## src/rtl/trng_pkg.sv

```systemverilog
// Shared types and helpers for the TRNG harvest controller.
package trng_pkg;

    localparam int unsigned N_SRC_DEF      = 4;
    localparam int unsigned SETTLE_CYC_DEF = 16;
    localparam int unsigned RCT_LIMIT_DEF  = 32;
    localparam int unsigned OUT_W_DEF      = 8;

    localparam int unsigned MAX_SRC   = 8;
    localparam int unsigned IDX_W_MAX = 3;

    typedef enum logic [2:0] {
        ST_IDLE,
        ST_SETTLE,
        ST_SAMPLE_A,
        ST_SAMPLE_B,
        ST_EMIT,
        ST_FAIL
    } state_e;

    typedef struct packed {
        logic                 found;
        logic [IDX_W_MAX-1:0] idx;
    } pick_t;

    // First non-faulty index after cur (ascending, wrapping, cur itself checked last).
    function automatic pick_t next_ok(input logic [MAX_SRC-1:0] faulty,
                                      input int unsigned        n_src,
                                      input int unsigned        cur);
        pick_t       r;
        int unsigned idx;
        r = '0;
        for (int unsigned i = 1; i <= MAX_SRC; i++) begin
            idx = cur + i;
            if (idx >= n_src) idx = idx - n_src;
            if ((i <= n_src) && !r.found && !faulty[IDX_W_MAX'(idx)]) begin
                r.found = 1'b1;
                r.idx   = IDX_W_MAX'(idx);
            end
        end
        return r;
    endfunction

endpackage

```

## src/rtl/trng_sync2.sv

```systemverilog
// Two-flop synchronizer bank for asynchronous entropy source outputs.
module trng_sync2 #(
    parameter int unsigned W = 4
) (
    input  logic         clk,
    input  logic         rst_n,
    input  logic [W-1:0] d,
    output logic [W-1:0] q
);

    logic [W-1:0] meta;

    always_ff @(posedge clk or negedge rst_n) begin
        if (!rst_n) begin
            meta <= '0;
            q    <= '0;
        end else begin
            meta <= d;
            q    <= meta;
        end
    end

endmodule

```

## src/rtl/trng_harvest_ctrl.sv

```systemverilog
// Sequences entropy sources one at a time, debiases their bits (von Neumann),
// runs a repetition-count health test and packs words onto a valid/ready port.
module trng_harvest_ctrl
    import trng_pkg::*;
#(
    parameter int unsigned N_SRC      = N_SRC_DEF,
    parameter int unsigned SETTLE_CYC = SETTLE_CYC_DEF,
    parameter int unsigned RCT_LIMIT  = RCT_LIMIT_DEF,
    parameter int unsigned OUT_W      = OUT_W_DEF
) (
    input  logic                     clk,
    input  logic                     rst_n,
    input  logic                     start,
    input  logic                     clr_fault,
    input  logic [N_SRC-1:0]         raw_bits,
    output logic [N_SRC-1:0]         src_en,
    output logic [$clog2(N_SRC)-1:0] src_sel,
    output logic [OUT_W-1:0]         out_data,
    output logic                     out_valid,
    input  logic                     out_ready,
    output logic [N_SRC-1:0]         fault_mask,
    output logic                     alarm,
    output logic                     busy
);

    localparam int unsigned SEL_W = $clog2(N_SRC);
    localparam int unsigned CNT_W = $clog2(SETTLE_CYC);
    localparam int unsigned BC_W  = $clog2(OUT_W + 1);
    localparam int unsigned RCT_W = 8;

    state_e             state, state_n;
    logic [N_SRC-1:0]   raw_sync;
    logic [SEL_W-1:0]   src_sel_n;
    logic [N_SRC-1:0]   fault_n;
    pick_t              pick_low, pick_adv;
    logic [CNT_W-1:0]   settle_cnt;
    logic [BC_W-1:0]    bitcnt;
    logic [RCT_W-1:0]   rct_cnt;
    logic               rct_prev, rct_valid;
    logic               samp_a;
    logic [N_SRC-1:0]   src_en_d;
    logic               busy_d, alarm_d, out_valid_d;

    logic               smp_c, sampling_c, rct_hit_c, keep_c, word_done_c;
    logic [RCT_W-1:0]   rct_next_c;

    trng_sync2 #(.W(N_SRC)) u_sync (
        .clk   (clk),
        .rst_n (rst_n),
        .d     (raw_bits),
        .q     (raw_sync)
    );

    assign smp_c       = raw_sync[src_sel];
    assign sampling_c  = (state == ST_SAMPLE_A) || (state == ST_SAMPLE_B);
    assign rct_next_c  = (rct_valid && (smp_c == rct_prev)) ? RCT_W'(rct_cnt + RCT_W'(1)) : RCT_W'(1);
    assign rct_hit_c   = sampling_c && start && (rct_next_c == RCT_W'(RCT_LIMIT));
    assign keep_c      = (state == ST_SAMPLE_B) && (samp_a != smp_c);
    assign word_done_c = keep_c && (bitcnt == BC_W'(OUT_W - 1));

    always_ff @(posedge clk or negedge rst_n) begin
        if (!rst_n) state <= ST_IDLE;
        else        state <= state_n;
    end

    // Next state, next source selection and fault accumulation.
    always_comb begin
        state_n   = state;
        src_sel_n = src_sel;
        fault_n   = fault_mask;
        if (rct_hit_c) fault_n = fault_mask | (N_SRC'(1) << src_sel);
        pick_low  = next_ok(MAX_SRC'(fault_mask), N_SRC, N_SRC - 1);
        pick_adv  = next_ok(MAX_SRC'(fault_n), N_SRC, 32'(src_sel));
        unique case (state)
            ST_IDLE: begin
                if (start) begin
                    if (pick_low.found) begin
                        state_n   = ST_SETTLE;
                        src_sel_n = SEL_W'(pick_low.idx);
                    end else begin
                        state_n = ST_FAIL;
                    end
                end
            end
            ST_SETTLE: begin
                if (!start)                                       state_n = ST_IDLE;
                else if (settle_cnt == CNT_W'(SETTLE_CYC - 1))    state_n = ST_SAMPLE_A;
            end
            ST_SAMPLE_A, ST_SAMPLE_B: begin
                if (!start) begin
                    state_n = ST_IDLE;
                end else if (rct_hit_c) begin
                    if (pick_adv.found) begin
                        state_n   = ST_SETTLE;
                        src_sel_n = SEL_W'(pick_adv.idx);
                    end else begin
                        state_n = ST_FAIL;
                    end
                end else if (state == ST_SAMPLE_A) begin
                    state_n = ST_SAMPLE_B;
                end else begin
                    state_n = word_done_c ? ST_EMIT : ST_SAMPLE_A;
                end
            end
            ST_EMIT: begin
                if (out_ready) begin
                    if (start) begin
                        state_n   = ST_SETTLE;
                        src_sel_n = SEL_W'(pick_adv.idx);
                    end else begin
                        state_n = ST_IDLE;
                    end
                end
            end
            ST_FAIL: begin
                if (clr_fault) state_n = ST_IDLE;
            end
            default: state_n = ST_IDLE;
        endcase
    end

    // Registered-output values decoded from the upcoming state.
    always_comb begin
        src_en_d    = '0;
        busy_d      = 1'b0;
        alarm_d     = 1'b0;
        out_valid_d = 1'b0;
        case (state_n)
            ST_SETTLE, ST_SAMPLE_A, ST_SAMPLE_B: begin
                src_en_d = N_SRC'(1) << src_sel_n;
                busy_d   = 1'b1;
            end
            ST_EMIT: begin
                src_en_d    = N_SRC'(1) << src_sel_n;
                busy_d      = 1'b1;
                out_valid_d = 1'b1;
            end
            ST_FAIL: begin
                busy_d  = 1'b1;
                alarm_d = 1'b1;
            end
            default: ;
        endcase
    end

    always_ff @(posedge clk or negedge rst_n) begin
        if (!rst_n) begin
            src_sel    <= '0;
            src_en     <= '0;
            busy       <= 1'b0;
            alarm      <= 1'b0;
            out_valid  <= 1'b0;
            out_data   <= '0;
            fault_mask <= '0;
            settle_cnt <= '0;
            bitcnt     <= '0;
            rct_cnt    <= '0;
            rct_prev   <= 1'b0;
            rct_valid  <= 1'b0;
            samp_a     <= 1'b0;
        end else begin
            src_sel    <= src_sel_n;
            src_en     <= src_en_d;
            busy       <= busy_d;
            alarm      <= alarm_d;
            out_valid  <= out_valid_d;
            fault_mask <= clr_fault ? '0 : fault_n;
            settle_cnt <= ((state == ST_SETTLE) && (state_n == ST_SETTLE)) ?
                          CNT_W'(settle_cnt + CNT_W'(1)) : '0;
            if (state == ST_SAMPLE_A) samp_a <= smp_c;
            // Health-test history restarts with every newly settled source.
            if (state == ST_SETTLE) begin
                rct_cnt   <= '0;
                rct_valid <= 1'b0;
            end else if (sampling_c) begin
                rct_cnt   <= rct_next_c;
                rct_prev  <= smp_c;
                rct_valid <= 1'b1;
            end
            if (keep_c && ((state_n == ST_SAMPLE_A) || (state_n == ST_EMIT))) begin
                out_data <= {out_data[OUT_W-2:0], samp_a};
                bitcnt   <= BC_W'(bitcnt + BC_W'(1));
            end else if ((state_n != ST_SAMPLE_A) && (state_n != ST_SAMPLE_B) && (state_n != ST_EMIT)) begin
                bitcnt <= '0;
            end
        end
    end

endmodule

```

## config.mk

```make
export PLATFORM = ihp-sg13g2
export DESIGN_NAME = trng_harvest_ctrl
export DESIGN_NICKNAME = d
export VERILOG_FILES = /design/src/rtl/trng_pkg.sv /design/src/rtl/trng_sync2.sv /design/src/rtl/trng_harvest_ctrl.sv
export SDC_FILE = /design/constraint.sdc
export NUM_CORES = 1
export LEC_CHECK = 0
export BUFFER_PORTS_ARGS = -buffer_cell sg13g2_buf_2
export CAP_MARGIN = 0
export CORE_AREA = 20 20 142 109
export DETAILED_ROUTE_END_ITERATION = 16
export DIE_AREA = 0 0 162 129
export GPL_TIMING_DRIVEN = 0
export PLACE_DENSITY_LB_ADDON = 0.08
export SYNTH_ARGS = -nofsm -noshare
export SYNTH_HDL_FRONTEND = slang
export SYNTH_SLANG_ARGS = --single-unit
```

## constraint.sdc

```tcl
create_clock -name clk -period 1.8 [get_ports clk]
set_clock_uncertainty 0.15 [all_clocks]
set_input_delay 0.27 -clock clk [delete_from_list [all_inputs] [get_ports clk]]
set_output_delay 0.27 -clock clk [all_outputs]
set_load 0.01 [all_outputs]
```

==> impl_metrics.ini <==
[hold_path]
min_delay_path_depth = 2
whs_endpoint = fault_mask[1]
hold_path_class = input port to flop
worstHoldStart = clr_fault

[sta]
drv_slew = 0
finalSetupViolations = 0
tns_ns = 0
unrepaired_setup_endpoints_after_global_routing = yes
final.period_utilization = 0.976
relative_slew_margins = 0.906
drv_fanout = 0
post-route-min-period_ns = 1.76
hold_violations = 0
timing_worst_slew_pin_value_ns = 0.236
fmaxAchievable_mhz = 569

[die]
std_cell_rows = 22
num_io_pins = 30
die_h_um = 129
dieWidth_um = 162
die_area_um2 = 20900
floorplan.initialDensity = 0.464
well_tap_count = 0
total_core_area_um2 = 10100

[power]
vdd.ir_drop.worst_v = 0.00854
pwr-share-comb = 0.063
p_sw_frac = 0.153
seq_power_share = 0.730
power_density_nw_per_um2 = 375
internal_power_uw = 1800
power.switching_uw = 324
cell_leakage_power_uw = 0.308
clockPowerShare = 0.207
design_power_total_uw = 2120

[worst_setup_path]
worst-path-max-fanout = 8
reg2reg_to = src_en[2]
endpoint_kind = flop
startpoint_of_the_worst_setup_timing_path = src_sel[1]
rrSetupSlack_ns = 0.04
r2r.worst_path.cells = 10
max_stage_delay_ns = 0.22
cpMaxStageDelayCell = dfrbpq_2
timing.rr.start = src_sel[1]
worst_ep_arrival_time_ns = 1.69
critical_path.cell_chain = buf_16 > mux2_1 > xor2_1 > o21ai_1 > buf_2 > buf_8 > a21o_1 > nand3_1 > and2_2 > nor4_2
startpoint_type = flop
crit_required_ns = 1.74
timing_worst_setup_path_type = flop to flop

[synthesis]
post_synthesis_sequential_area_ratio = 0.533
synth.distinct_cells = 37
synth_warnings = 1
post_synth_inst_count = 260
synth.net_count = 269
synth_area_per_cell_um2 = 18.0
post_synth_instance_area_um2 = 4690
synth-seq-cells = 51
synth-main-ff-cell = dfrbpq_1

[routing]
topRoutingLayerUsed = Metal4
metal3_wirelength_mm = 4.23
drt_pass1_iterations = 4
detail_route.vias_per_cell = 6.23
drc = 0
totalWireLength_mm = 8.87
wl_per_cell_um = 25.3
route.layer.metal2.wl_mm = 4.44
dr.first_iter.drc_count = 88
drt.antenna.violating_nets = 0
route.metal4.wl_um = 197
via_count = 2185

[clock_tree]
cts_buffers = 9
clock_path_buffers = 2
h-tree-depth = 3
tritoncts = done
clk_pin_slew_worst_paths_ns = 0.05
numClockSinks = 51
clk_latency_ns = 0.24
clock_tree.root_cell = buf_4

[global_route]
number_of_antenna_violations_at_the_first_check_in_global_routing = 0
grt.total_usage = 0.0581
grt_max_degree = 9
first_pass_grt_wire_length_mm = 13.5
vias_in_the_first_global_route = 2182
grt_remaining_overflow = 0

[layout]
area_growth_syn_to_fin_pct = 20.7
final_cell_mix = dfrbpq_1 (47), buf_1 (39), buf_2 (34)
num_antenna_cells = 0
finish.instance_area_um2 = 5660
final_common_cell = dfrbpq_1
num-nets-final = 357
drive_above_1_share = 0.219

[place]
io_buffers = 29
gp_routability_congestion = 0.479
detailed_place.area_um2 = 5080
dp.final_hpwl_mm = 6.31

[run]
max_cap_viol_count = 0

[status]
run_status = completed
==> sequential cells by signal (all words and copies together), names as in the netlist <==
signal	count
src_sel	2
fault_mask	4
rct_cnt	8
rct_prev	1
state	3
settle_cnt	4
out_data	8
out_valid	1
u_sync.q	4
samp_a	1
busy	1
bitcnt	4
alarm	1
u_sync.meta	4
src_en	4
rct_valid	1
==> layer usage <==
| layer | vias up | track usage |
|---|---|---|
| Metal1 | 1145 | - |
| Metal2 | 989 | 0.138 |
| Metal3 | 51 | 0.0997 |
| Metal4 | 0 | 0 |
| Metal5 | - | 0 |
==> stage by stage <==
step / hold slack (ns) / worst slack, ns / instances / util
after global routing: 0.0261 / -0.0143 / 351 / 0.560
after global placement: 0.0338 / -0.178 / 289 / 0.490
after detailed placement: 0.0342 / -0.585 / 307 / 0.503
after CTS: 0.0306 / -0.00237 / 340 / 0.545
final: 0.0445 / 0.0431 / 351 / 0.560
after floorplan: 0.0336 / 0.143 / 260 / -
==> layout make-up <==
class / instances / area [um2]
fill: 559 / 4440
sequential: 51 / 2510
multi-input combinational: 184 / 2030
timing repair buffer: 78 / 733
buffer: 8 / 140
clock buffer: 9 / 131
inverter: 16 / 92.5
clock inverter: 5 / 27.2
==> power groups by stage <==
stage,Sequential (uW),Clock (uW),Combinational (uW)
floorplan,1570,0,58.2
CTS,1550,456,124
finish,1550,439,133
global route,1550,498,145
detailed placement,1570,0,110
global placement,1570,0,102
==> cell families after synthesis <==
family,count (synthesis),synth area share
and+or+nand+nor,112,0.223
xor gates and xnor gates,7,0.0217
DFF,51,0.533
muxes,17,0.0705
AOI/OAI and AO/OA,48,0.102
buffers and inverters,25,0.0492
==> synth_stat cells, types with 2 or more instances <==
cell	n	area (um2)
a21o_1	3	38.1
a21oi_1	18	163
a21oi_2	2	29.0
a221oi_1	2	29.0
a22oi_1	6	65.1
and2_1	8	72.6
and3_1	2	25.4
and4_1	3	43.5
buf_2	2	18.1
buf_4	3	43.5
buf_8	3	70.8
dfrbpq_1	51	2500
inv_1	14	76.2
inv_2	2	14.5
mux2_1	15	272
nand2_1	20	145
nand2b_1	5	45.4
nand3_1	17	154
nand3b_1	4	50.8
nand4_1	8	87.1
nor2_1	17	123
nor2b_1	7	63.5
nor3_1	4	36.3
nor4_1	5	54.4
o21ai_1	17	154
or2_1	5	45.4
or3_1	2	25.4
xnor2_1	2	29.0
xor2_1	5	72.6
==> critical path, delay by kind of cell (launching register included) <==
| family | cells | cell delay [ns] |
|---|---|---|
| muxes | 1 | 0.16 |
| buffers and inverters | 3 | 0.29 |
| xor gates and xnor gates | 1 | 0.11 |
| DFF | 1 | 0.22 |
| and+or+nand+nor | 3 | 0.44 |
| AOI/OAI and AO/OA | 2 | 0.25 |
==> timing repair <==
action                                  4_1_cts  5_1_grt
endpoints found under the setup margin       35       19
hold buffers                                  4        0
gates resized for setup                      17       13
endpoints found under the hold margin         4        0
pin swaps                                     9       13
setup buffers                                15       12
==> how the worst max path moves through the flow <==
stage                 to  slack [ns]
3_3_place_gp   src_en[3]       -0.18
6_report       src_en[2]        0.04
5_1_grt        src_en[0]       -0.01
4_1_cts        src_en[1]      -0.002
3_5_place_dp   src_en[3]       -0.59
2_1_floorplan  src_en[0]        0.14
No activity file was read; power rests on OpenSTA's default activity.
